`src/rtl/motor_reg_bank.sv`:
```
`default_nettype none
// +-----------------------------------------------------------------------------+
// | Module      : motor_reg_bank                                                |
// | Description : Byte-wide host register bank and address decoder for the     |
// |               drive and rotation motor controllers. Staged 12-bit targets   |
// |               committed atomically by CMD, sticky W1C fault status, and a   |
// |               registered read path with a one-cycle valid strobe.           |
// |               Optional interrupt block: define MOTOR_REG_BANK_IRQ_EN.       |
// | Revision    : 1.0 - initial release                                         |
// +-----------------------------------------------------------------------------+
module motor_reg_bank #(
   parameter int NUM_DRIVE = 4,
   parameter int NUM_ROT   = 4,
   parameter int ADDR_W    = 6
) (
   input  logic                    clock,
   input  logic                    reset,
   input  logic [ADDR_W-1:0]       address,
   input  logic                    write_en,
   input  logic [7:0]              wr_data,
   input  logic                    read_en,
   output logic [7:0]              rd_data,
   output logic                    rd_valid,
   input  logic [NUM_DRIVE-1:0]    fault_d,
   input  logic [7*NUM_DRIVE-1:0]  adc_temp_d,
   output logic [NUM_DRIVE-1:0]    brake_d,
   output logic [NUM_DRIVE-1:0]    enable_d,
   output logic [NUM_DRIVE-1:0]    direction_d,
   output logic [5*NUM_DRIVE-1:0]  pwm_d,
   input  logic [NUM_ROT-1:0]      fault_r,
   input  logic [NUM_ROT-1:0]      startup_fail_r,
   input  logic [NUM_ROT-1:0]      angle_done,
   input  logic [6*NUM_ROT-1:0]    adc_temp_r,
   input  logic [12*NUM_ROT-1:0]   current_angle,
   output logic [NUM_ROT-1:0]      brake_r,
   output logic [NUM_ROT-1:0]      enable_r,
   output logic [NUM_ROT-1:0]      direction_r,
   output logic [12*NUM_ROT-1:0]   target_angle,
   output logic [NUM_ROT-1:0]      update_angle,
   output logic [NUM_ROT-1:0]      abort_angle,
   output logic                    irq
);

   // Address map derived from the channel counts.
   localparam int DB = 4;
   localparam int RB = DB + 2*NUM_DRIVE;
   localparam int G  = RB + 4*NUM_ROT;

   localparam logic [ADDR_W-1:0] BCAST_ALL = ADDR_W'(1);
   localparam logic [ADDR_W-1:0] BCAST_ROT = ADDR_W'(2);
   localparam logic [ADDR_W-1:0] BCAST_DRV = ADDR_W'(3);
   localparam logic [ADDR_W-1:0] G0_ADDR   = ADDR_W'(G);
   localparam logic [ADDR_W-1:0] G1_ADDR   = ADDR_W'(G + 1);

   logic [NUM_DRIVE-1:0]  drv_fault;
   logic [NUM_ROT-1:0]    rot_fault;
   logic [NUM_ROT-1:0]    rot_sfail;
   logic [12*NUM_ROT-1:0] rot_stage;
   logic [7:0]            w_rd_next;
   logic                  r_rd_valid;

   // Only channel 0 exposes its low angle byte; the rest of the bus is not read.
   logic unused_angle_bits;
   assign unused_angle_bits = ^current_angle;

   // ---------------------------------------------------------------- drive
   for (genvar i = 0; i < NUM_DRIVE; i++) begin : g_drive
      localparam logic [ADDR_W-1:0] CTRL_A = ADDR_W'(DB + 2*i);
      localparam logic [ADDR_W-1:0] STAT_A = ADDR_W'(DB + 2*i + 1);

      logic       w_ctrl_we;
      logic       w_stat_we;
      logic       r_brake;
      logic       r_enable;
      logic       r_dir;
      logic [4:0] r_pwm;
      logic       r_fault;

      assign w_ctrl_we = write_en && ((address == CTRL_A) || (address == BCAST_ALL) ||
                                      (address == BCAST_DRV));
      assign w_stat_we = write_en && (address == STAT_A);

      // Control fields load on write; fault latches until W1C, a new fault wins.
      always_ff @(posedge clock) begin
         if (reset) begin
            r_brake  <= 1'b0;
            r_enable <= 1'b0;
            r_dir    <= 1'b0;
            r_pwm    <= 5'd0;
            r_fault  <= 1'b0;
         end else begin
            if (w_ctrl_we) begin
               r_brake  <= wr_data[7];
               r_enable <= wr_data[6];
               r_dir    <= wr_data[5];
               r_pwm    <= wr_data[4:0];
            end
            if (fault_d[i])
               r_fault <= 1'b1;
            else if (w_stat_we && wr_data[7])
               r_fault <= 1'b0;
         end
      end

      assign brake_d[i]         = r_brake;
      assign enable_d[i]        = r_enable;
      assign direction_d[i]     = r_dir;
      assign pwm_d[5*i +: 5]    = r_pwm;
      assign drv_fault[i]       = r_fault;
   end

   // ------------------------------------------------------------- rotation
   for (genvar k = 0; k < NUM_ROT; k++) begin : g_rot
      localparam logic [ADDR_W-1:0] CTRL_A = ADDR_W'(RB + 4*k);
      localparam logic [ADDR_W-1:0] TLO_A  = ADDR_W'(RB + 4*k + 1);
      localparam logic [ADDR_W-1:0] STAT_A = ADDR_W'(RB + 4*k + 2);
      localparam logic [ADDR_W-1:0] CMD_A  = ADDR_W'(RB + 4*k + 3);

      logic        w_ctrl_we;
      logic        w_tlo_we;
      logic        w_stat_we;
      logic        w_cmd_we;
      logic        r_brake;
      logic        r_enable;
      logic        r_dir;
      logic [11:0] r_stage;
      logic [11:0] r_target;
      logic        r_upd;
      logic        r_abt;
      logic        r_fault;
      logic        r_sfail;

      assign w_ctrl_we = write_en && ((address == CTRL_A) || (address == BCAST_ALL) ||
                                      (address == BCAST_ROT));
      assign w_tlo_we  = write_en && (address == TLO_A);
      assign w_stat_we = write_en && (address == STAT_A);
      assign w_cmd_we  = write_en && (address == CMD_A);

      // Controls act at once; target bits go to staging and only reach the
      // controller on an update command. Abort beats update and rolls staging
      // back to the committed value.
      always_ff @(posedge clock) begin
         if (reset) begin
            r_brake  <= 1'b0;
            r_enable <= 1'b0;
            r_dir    <= 1'b0;
            r_stage  <= 12'd0;
            r_target <= 12'd0;
            r_upd    <= 1'b0;
            r_abt    <= 1'b0;
            r_fault  <= 1'b0;
            r_sfail  <= 1'b0;
         end else begin
            r_upd <= 1'b0;
            r_abt <= 1'b0;
            if (w_ctrl_we) begin
               r_brake        <= wr_data[7];
               r_enable       <= wr_data[6];
               r_dir          <= wr_data[5];
               r_stage[11:8]  <= wr_data[3:0];
            end
            if (w_tlo_we)
               r_stage[7:0] <= wr_data;
            if (w_cmd_we) begin
               if (wr_data[4]) begin
                  r_abt   <= 1'b1;
                  r_stage <= r_target;
               end else if (wr_data[5]) begin
                  r_upd    <= 1'b1;
                  r_target <= r_stage;
               end
            end
            if (fault_r[k])
               r_fault <= 1'b1;
            else if (w_stat_we && wr_data[7])
               r_fault <= 1'b0;
            if (startup_fail_r[k])
               r_sfail <= 1'b1;
            else if (w_stat_we && wr_data[6])
               r_sfail <= 1'b0;
         end
      end

      assign brake_r[k]              = r_brake;
      assign enable_r[k]             = r_enable;
      assign direction_r[k]          = r_dir;
      assign target_angle[12*k +: 12] = r_target;
      assign rot_stage[12*k +: 12]   = r_stage;
      assign rot_fault[k]            = r_fault;
      assign rot_sfail[k]            = r_sfail;
      // Reset masks a pulse already registered for this cycle.
      assign update_angle[k]         = r_upd & ~reset;
      assign abort_angle[k]          = r_abt & ~reset;
   end

   // ------------------------------------------------------------ interrupt
`ifdef MOTOR_REG_BANK_IRQ_EN
   logic [2:0]         r_irq_mask;
   logic [2:0]         r_irq_pend;
   logic [NUM_ROT-1:0] r_done_prev;
   logic               r_irq;
   logic [2:0]         w_pend_set;
   logic [2:0]         w_pend_clr;

   assign w_pend_set = {|(angle_done & ~r_done_prev), |(rot_fault | rot_sfail), |drv_fault};
   assign w_pend_clr = (write_en && (address == G1_ADDR)) ? wr_data[2:0] : 3'b000;

   // Pending bits are W1C with set priority; irq is the registered masked OR.
   // G+0 writes set the mask; G+0 reads keep returning the angle low byte.
   always_ff @(posedge clock) begin
      if (reset) begin
         r_irq_mask  <= 3'b000;
         r_irq_pend  <= 3'b000;
         r_done_prev <= '0;
         r_irq       <= 1'b0;
      end else begin
         r_done_prev <= angle_done;
         if (write_en && (address == G0_ADDR))
            r_irq_mask <= wr_data[2:0];
         r_irq_pend <= w_pend_set | (r_irq_pend & ~w_pend_clr);
         r_irq      <= |(r_irq_pend & r_irq_mask);
      end
   end

   assign irq = r_irq;
`else
   assign irq = 1'b0;
`endif

   // ------------------------------------------------------------ read path
   // Combinational decode of the current (pre-write) register contents.
   always_comb begin
      w_rd_next = 8'h00;
      for (int i = 0; i < NUM_DRIVE; i++) begin
         if (address == ADDR_W'(DB + 2*i))
            w_rd_next = {brake_d[i], enable_d[i], direction_d[i], pwm_d[5*i +: 5]};
         if (address == ADDR_W'(DB + 2*i + 1))
            w_rd_next = {drv_fault[i], adc_temp_d[7*i +: 7]};
      end
      for (int k = 0; k < NUM_ROT; k++) begin
         if (address == ADDR_W'(RB + 4*k))
            w_rd_next = {brake_r[k], enable_r[k], direction_r[k], 1'b0, rot_stage[12*k+8 +: 4]};
         if (address == ADDR_W'(RB + 4*k + 1))
            w_rd_next = rot_stage[12*k +: 8];
         if (address == ADDR_W'(RB + 4*k + 2))
            w_rd_next = {rot_fault[k], rot_sfail[k], adc_temp_r[6*k +: 6]};
         if (address == ADDR_W'(RB + 4*k + 3))
            w_rd_next = {angle_done[k], 3'b000, current_angle[12*k+8 +: 4]};
      end
      if (address == G0_ADDR)
         w_rd_next = current_angle[7:0];
`ifdef MOTOR_REG_BANK_IRQ_EN
      if (address == G1_ADDR)
         w_rd_next = {5'b00000, r_irq_pend};
`endif
   end

   // Capture read data on read_en; data holds until the next read.
   always_ff @(posedge clock) begin
      if (reset) begin
         rd_data    <= 8'h00;
         r_rd_valid <= 1'b0;
      end else begin
         r_rd_valid <= read_en;
         if (read_en)
            rd_data <= w_rd_next;
      end
   end

   assign rd_valid = r_rd_valid & ~reset;

endmodule
`default_nettype wire

```
`config.mk`:
```
export PLATFORM = asap7
export DESIGN_NAME = motor_reg_bank
export DESIGN_NICKNAME = d
export VERILOG_FILES = /design/src/rtl/motor_reg_bank.sv
export SDC_FILE = /design/constraint.sdc
export NUM_CORES = 1
export LEC_CHECK = 0
export BUFFER_PORTS_ARGS = -buffer_cell BUFx2_ASAP7_75t_R
export CAP_MARGIN = 20
export CORE_UTILIZATION = 30
export CORNER = WC
export DETAILED_ROUTE_END_ITERATION = 6
export SLEW_MARGIN = 20
export SYNTH_ARGS = -nofsm -noshare
export SYNTH_HDL_FRONTEND = slang
export SYNTH_SLANG_ARGS = --single-unit
```
`constraint.sdc`:
```
# times in ps, capacitances in fF
create_clock -name clock -period 620 [get_ports clock]
set_input_delay 124 -clock clock [delete_from_list [all_inputs] [get_ports clock]]
set_output_delay 124 -clock clock [all_outputs]
set_load 0.5 [all_outputs]
```
==> impl_results.md, run 1 <==
* Status: finished, final reports clean
* Gr ovfl total at 0
* Most used DFF post-synth: DFFHQNx1
* Asr flop ratio synth at 0%
* Std-Cell Rows at 79
* TritonCTS clock tree: built
* Setup Buffers After CTS at 0
* Die H at 23.6 µm
* Top cells by area in the synthesized netlist: DFFHQNx1, OA211x2, BUFx2
* Routability Congestion at 0.618
* Critical Path Start Type: input port
* Top cell type's share of synthesized area at 35.2%
* Overall routed net length at 4.79 mm
* Largest net degree at the start of global routing at 52
* Synth area leader: DFFHQNx1
* PostCTS Resize Cnt at 0
* Final count of hold timing violations at 0
* Initial DRC count at 267
* WS Path Type: input port to flip-flop
* FF+latch count, synth at 169
* Final period utilization at 79.7%
* First drt pass iteration count at 4
* Clock tree root driver cell: BUFx8
* Netlist cell types at 40
* Routed length on M4 at 622 µm
* Fin util at 33.8%
* Syn-to-layout area delta at 10.8%
* I/O pins at 244
* Unrepaired setup endpoints after global routing: false
* Syn Inst Count at 1,185
* LEAKAGE at 2210 nW
* H-tree levels at 4
* Crit path max fanout at 13
* Detail Route M3 WL at 2.20 mm
* Final min period at 494 ps
* Setup crit end kind: flip-flop
* Core footprint at 460 µm²
* NumNets Final at 1,374
* Vias in the first global route at 10,100
* Clk sink count at 169
* Pins Over Slew Limit at 0
* Tot GR Track Use at 9.94%
* Max Cap Violations at 0
* WP data arrival at 590 ps
* # diodes at 0
* Worst Path Required at 716 ps
* Vias per Instance at 8.35
* Post-DRT Antenna Nets at 0
* DR DRC count at 0
* Die area at 558 µm²
* Final setup violating endpoints at 0
* Die Wd at 23.6 µm
* Clock slew at reported path FFs at 21 ps
* Initial Utilization at 30.5%
* Sequential area share after synthesis at 35.2%
* Share of layout cells above drive strength 1 at 43.3%
* DP HPWL at 3.64 mm
* PortBufs at 218
* M2 WL at 1.75 mm
* Mean area per synthesized cell at 0.118 µm²
* CTS Buffer Depth at 2
* Syn Std Cell Area at 140 µm²
* Hold WC Path Type: input port to flip-flop
* Layout Skew at 11.9 ps
* Net Count, Synth at 1,319
* PwrDens at 4120 nW/µm²
* Worst skew pair latency at 119 ps
* Most frequent cell after synthesis: BUFx2
* FMAX at 2.02 GHz
* TritonCTS Buffers at 17
* Normalized max-slew margin at 32.1%
* Top cells by count, synth: BUFx2, DFFHQNx1, INVx1, OA211x2, NAND2x1
* Fin Setup TNS at 0 ps
* DR WL/cell at 3.39 µm
* Slew @ Worst Pin at 217 ps
* Hold Buf Count CTS at 0
* Warnings, synthesis at 1
* Peak supply drop at 2020 µV
* First-pass GRT wire length at 6.57 mm
* DR vias at 11,800
==> critical path, cell delays in order <==
cell	delay [ps]
BUFx2	51
AND2x2	63
AND5x1	117
BUFx2	86
NAND2x1	70
OA211x2	71
==> worst paths after layout <==
path                                startpoint                           endpoint  slack [ps]  depth (start not counted)
max reg2reg     g_rot[1].r_stage[2]$_SDFF_PP0_            rd_data[2]$_SDFFE_PP0P_         253                          5
max                                 address[0]  g_rot[3].r_target[0]$_SDFFE_PP0P_         126                          6
min                                 fault_d[2]    g_drive[2].r_fault$_SDFFE_PP0P_          42                          2
min reg2reg  g_rot[0].r_target[7]$_SDFFE_PP0P_     g_rot[0].r_stage[7]$_SDFF_PP0_          80                          1
==> where the power goes <==
group          switching, W  internal (W)   total, W
Sequential       0.00000293      0.000261   0.000264
Clock              0.000117      0.000201   0.000318
Combinational     0.0000324     0.0000243  0.0000584
Total              0.000152      0.000486   0.000640
==> stage by stage <==
step	worst slack [ps]	hold WS (ps)	cells	total power, W	instance area [µm²]
6_report	126	42.4	1411	0.000640	155
3_3_place_gp	33.3	83.4	1379	0.000330	147
2_1_floorplan	101	82.5	1185	0.000312	140
3_5_place_dp	31.6	85.4	1379	0.000330	147
4_1_cts	142	35.6	1411	0.000641	155
5_1_grt	129	36.1	1411	0.000652	155
==> per-layer routing <==
metal  up-vias  GRT usage [%]  share of wire [%]
M7           -              0                  0
M6           0          0.365               0.13
M5           2           3.08                4.4
M4         184           4.19                 13
M3        1021           19.0                 46
M2        6441           22.2                 37
M1        4138              -                  -
==> area by class of cell <==
cell class                 count  area, µm²
clock buffer                  25       7.20
clock inverter                 7       1.17
fill                        2213        304
inverter                     169       7.49
multi-input combinational    625       66.5
sequential                   169       49.3
tap                          158       4.61
tie                            1     0.0437
timing repair buffer         257       19.1
==> kinds of logic (layout without fill, tap and decap cells) <==
group | count (synthesis) | in the layout | share of synthesized area (%)
buffers and inverters | 390 | 458 | 17.4
AOI/OAI and AO/OA | 378 | 378 | 31.2
and+or+nand+nor | 246 | 246 | 16.1
DFF | 169 | 169 | 35.2
other | 1 | 1 | 0.0312
xor gates and xnor gates | 1 | 1 | 0.114
==> cell usage in the layout, fill, tap and decap left out, types with 2 or more instances in the layout <==
cell,synthesis,final
OR4x1,13,13
BUFx5,0,3
AO221x1,22,22
BUFx6f,3,2
OA31x2,2,2
INVx2,2,2
OA33x2,4,4
OA211x2,136,136
OR2x2,10,10
BUFx2,182,249
OR3x1,10,10
INVx1,166,165
OAI22x1,2,2
INVx3,1,2
AND5x1,11,11
AO32x1,43,43
AND3x1,46,46
BUFx16f,0,16
AND4x1,7,7
INVx6,0,3
OA21x2,54,54
BUFx24,0,3
OA22x2,5,5
BUFx4f,2,2
NOR2x1,19,19
AO222x2,9,9
NAND2x1,97,97
AO21x1,64,64
CKINVDCx5p33,0,2
OR5x1,5,5
AND2x2,24,24
AOI21x1,13,13
OAI21x1,13,13
BUFx3,34,5
DFFHQNx1,169,169
AOI211x1,8,8
==> registers in the layout, indices dropped and copies added, names as in the netlist <==
name,flops
g_rot.r_dir,4
g_rot.r_stage,48
g_drive.r_dir,4
g_rot.r_brake,4
g_drive.r_fault,4
g_rot.r_fault,4
g_drive.r_enable,4
g_rot.r_target,48
rd_data,8
g_drive.r_pwm,20
r_rd_valid,1
g_rot.r_enable,4
g_rot.r_sfail,4
g_rot.r_abt,4
g_drive.r_brake,4
g_rot.r_upd,4
(Power assumes the default switching activity.)
==> run 2, diff against run 1 <==
- clock period: 620 -> 492 ps (I/O delays scaled with it)
==> run 2 against run 1 <==
Compared with the run above:
- clock power grew 30%
- clock skew shrank 1.5 ps
- first-iteration DRC count grew 9.7%
- sequential power grew 26%
- clock-buffer cell count is the same
- register-to-register slack lost 130 ps
- non-clock buffer count grew 71
- global-route usage grew 0.12 points
- combinational power grew 34%
- utilization grew 1.6 points
- sequential cell count is the same
- worst hold slack lost 25 ps
- critical endpoint is now g_rot[1].r_target[2]$_SDFFE_PP0P_
- largest cell class unchanged
==> impl_results.md, run 2 (synthesis results as in run 1) <==
* Status: finished, final reports clean
* Share of layout cells above drive strength 1 at 46.3% (+3.0 points)
* Die H at 23.6 µm (unchanged)
* PostCTS Resize Cnt at 0 (unchanged)
* Worst Path Required at 586 ps (-130 ps)
* Final min period at 417 ps
* Most frequent cells in the layout: BUFx2, DFFHQNx1, INVx1
* FMAX at 2.40 GHz
* Hold Buf Count CTS at 0 (unchanged)
* Worst skew pair latency at 116 ps (-3 ps)
* DR WL/cell at 3.25 µm (-4.2%)
* CP max-delay cell: AND4x1
* Die Wd at 23.6 µm (unchanged)
* Overall Power at 0.000825 W (+29%)
* First drt pass iteration count at 4 (unchanged)
* Flop2flop setup slack at 125 ps (-129 ps)
* H-tree levels at 4 (unchanged)
* CTS Buffer Depth at 2 (unchanged)
* Max Cap Violations at 0 (unchanged)
* Final period utilization at 84.8%
* Routability Congestion at 0.608 (-1.6%)
* Fin Setup TNS at 0 ps (unchanged)
* Final setup violating endpoints at 0 (unchanged)
* Post-DRT Antenna Nets at 0 (unchanged)
* PwrDens at 5070 nW/µm² (+23%)
* LEAKAGE at 2420 nW (+9.5%)
* Initial DRC count at 293 (+9.7%)
* Vias per Instance at 8.08 (-3.3%)
* Syn-to-layout area delta at 16.0%
* WS Path Type: input port to flip-flop
* Tot GR Track Use at 10.1% (+0.12 points)
* Overall routed net length at 4.82 mm (+0.61%)
* Normalized max-slew margin at 45.9% (+14 points)
* First-pass GRT wire length at 6.65 mm (+1.3%)
* PortBufs at 218 (unchanged)
* Slew @ Worst Pin at 173 ps (-43.9 ps)
* Core footprint at 460 µm² (unchanged)
* DR vias at 12,000 (+1.6%)
* Std-Cell Rows at 79 (unchanged)
* Layout Skew at 10.4 ps (-1.49 ps)
* Final count of hold timing violations at 0 (unchanged)
* Routed length on M4 at 603 µm (-3.1%)
* NumNets Final at 1,445 (+5.2%)
* Clock slew at reported path FFs at 21 ps (about the same)
* Initial Utilization at 30.5% (unchanged)
* Clk sink count at 169 (unchanged)
* Critical Path Start Type: input port
* DP HPWL at 3.73 mm (+2.5%)
* TritonCTS Buffers at 17 (unchanged)
* Setup crit end kind: flip-flop
* Peak supply drop at 2760 µV (+36%)
* Commonest non-fill, non-tap cell in the layout: BUFx2
* # diodes at 0 (unchanged)
* DR DRC count at 0 (unchanged)
* Worst path most repeated cell: BUFx2
* Crit path max fanout at 12 (-1)
* Unrepaired setup endpoints after global routing: false
* Largest net degree at the start of global routing at 36 (-31%)
* Pins Over Slew Limit at 0 (unchanged)
* Largest regs: g_rot.r_stage (48), g_rot.r_target (48), g_drive.r_pwm (20)
* Setup Buffers After CTS at 0 (unchanged)
* Max incr delay on CP at 79 ps (-37 ps)
* Hold WC Path Type: input port to flip-flop
* Gr ovfl total at 0 (unchanged)
* WP data arrival at 511 ps (-79 ps)
* Crit path cell chain: BUFx2, AND2x2, AND4x1, BUFx2, NAND2x1, OA211x2
* M2 WL at 1.76 mm (+0.86%)
* Detail Route M3 WL at 2.21 mm (+0.45%)
* I/O pins at 244 (unchanged)
* TritonCTS clock tree: built
* Clock tree root driver cell: BUFx8
* Die area at 558 µm² (unchanged)
* Top sig layer: M5
* Vias in the first global route at 10,300 (+2.2%)
[run 2: changes by cell type in the layout (fill, tap and decap cells not counted)]
| cell | before | now |
|---|---|---|
| BUFx2 | 249 | 286 |
| BUFx24 | 3 | 4 |
| BUFx3 | 5 | 16 |
| BUFx5 | 3 | 2 |
| BUFx6f | 2 | 25 |
| CKINVDCx5p33 | 2 | 1 |
| CKINVDCx6p67 | 0 | 1 |
| INVx3 | 2 | 4 |
| INVx5 | 1 | 0 |
| INVx6 | 3 | 2 |
[run 2: per-stage QoR]
step,setup WS [ps],hold WS (ps),instance area [µm²],utilization [%],cells
after floorplan,1.96,82.5,140,-,1185
after global placement,-18.8,83.1,154,33.5,1450
after detailed placement,-22.8,84.8,154,33.5,1450
after CTS,88.1,7.98,163,35.4,1482
after global routing,73.6,10.2,163,35.4,1482
final,74.8,17.3,163,35.4,1482
[run 2: critical path, delay by kind of cell]
family,cells,cell delay (ps)
buf+inv,2,124
simple gates,3,209
compound gates,1,72
[run 2: final cells by class]
cell class | count | area, µm²
tie | 1 | 0.0437
tap | 158 | 4.61
sequential | 169 | 49.3
timing repair buffer | 328 | 26.1
multi-input combinational | 625 | 66.5
clock buffer | 25 | 7.57
fill | 2229 | 297
inverter | 169 | 7.49
clock inverter | 7 | 1.12
[run 2: worst paths after layout]
path,start,depth (start not counted),endpoint
min,fault_d[1],2,g_drive[1].r_fault$_SDFFE_PP0P_
min reg2reg,g_rot[1].r_target[0]$_SDFFE_PP0P_,1,g_rot[1].r_stage[0]$_SDFF_PP0_
max,address[1],6,g_rot[1].r_target[2]$_SDFFE_PP0P_
max reg2reg,g_rot[1].r_stage[2]$_SDFF_PP0_,5,rd_data[2]$_SDFFE_PP0P_
[run 2: metal layers]
layer | global-route usage [%] | vias to the layer above
M4 | 4.22 | 175
M3 | 19.3 | 997
M6 | 0 | 0
M1 | - | 4280
M7 | 0 | -
M2 | 22.4 | 6518
M5 | 3.43 | 0
[run 2: power breakdown]
group / internal [W] / leakage (nW) / switching (W) / total [W]
Sequential: 0.000329 / 434 / 0.00000372 / 0.000333
Combinational: 0.0000344 / 1810 / 0.0000422 / 0.0000784
Clock: 0.000267 / 177 / 0.000146 / 0.000413
Total: 0.000630 / 2420 / 0.000192 / 0.000825
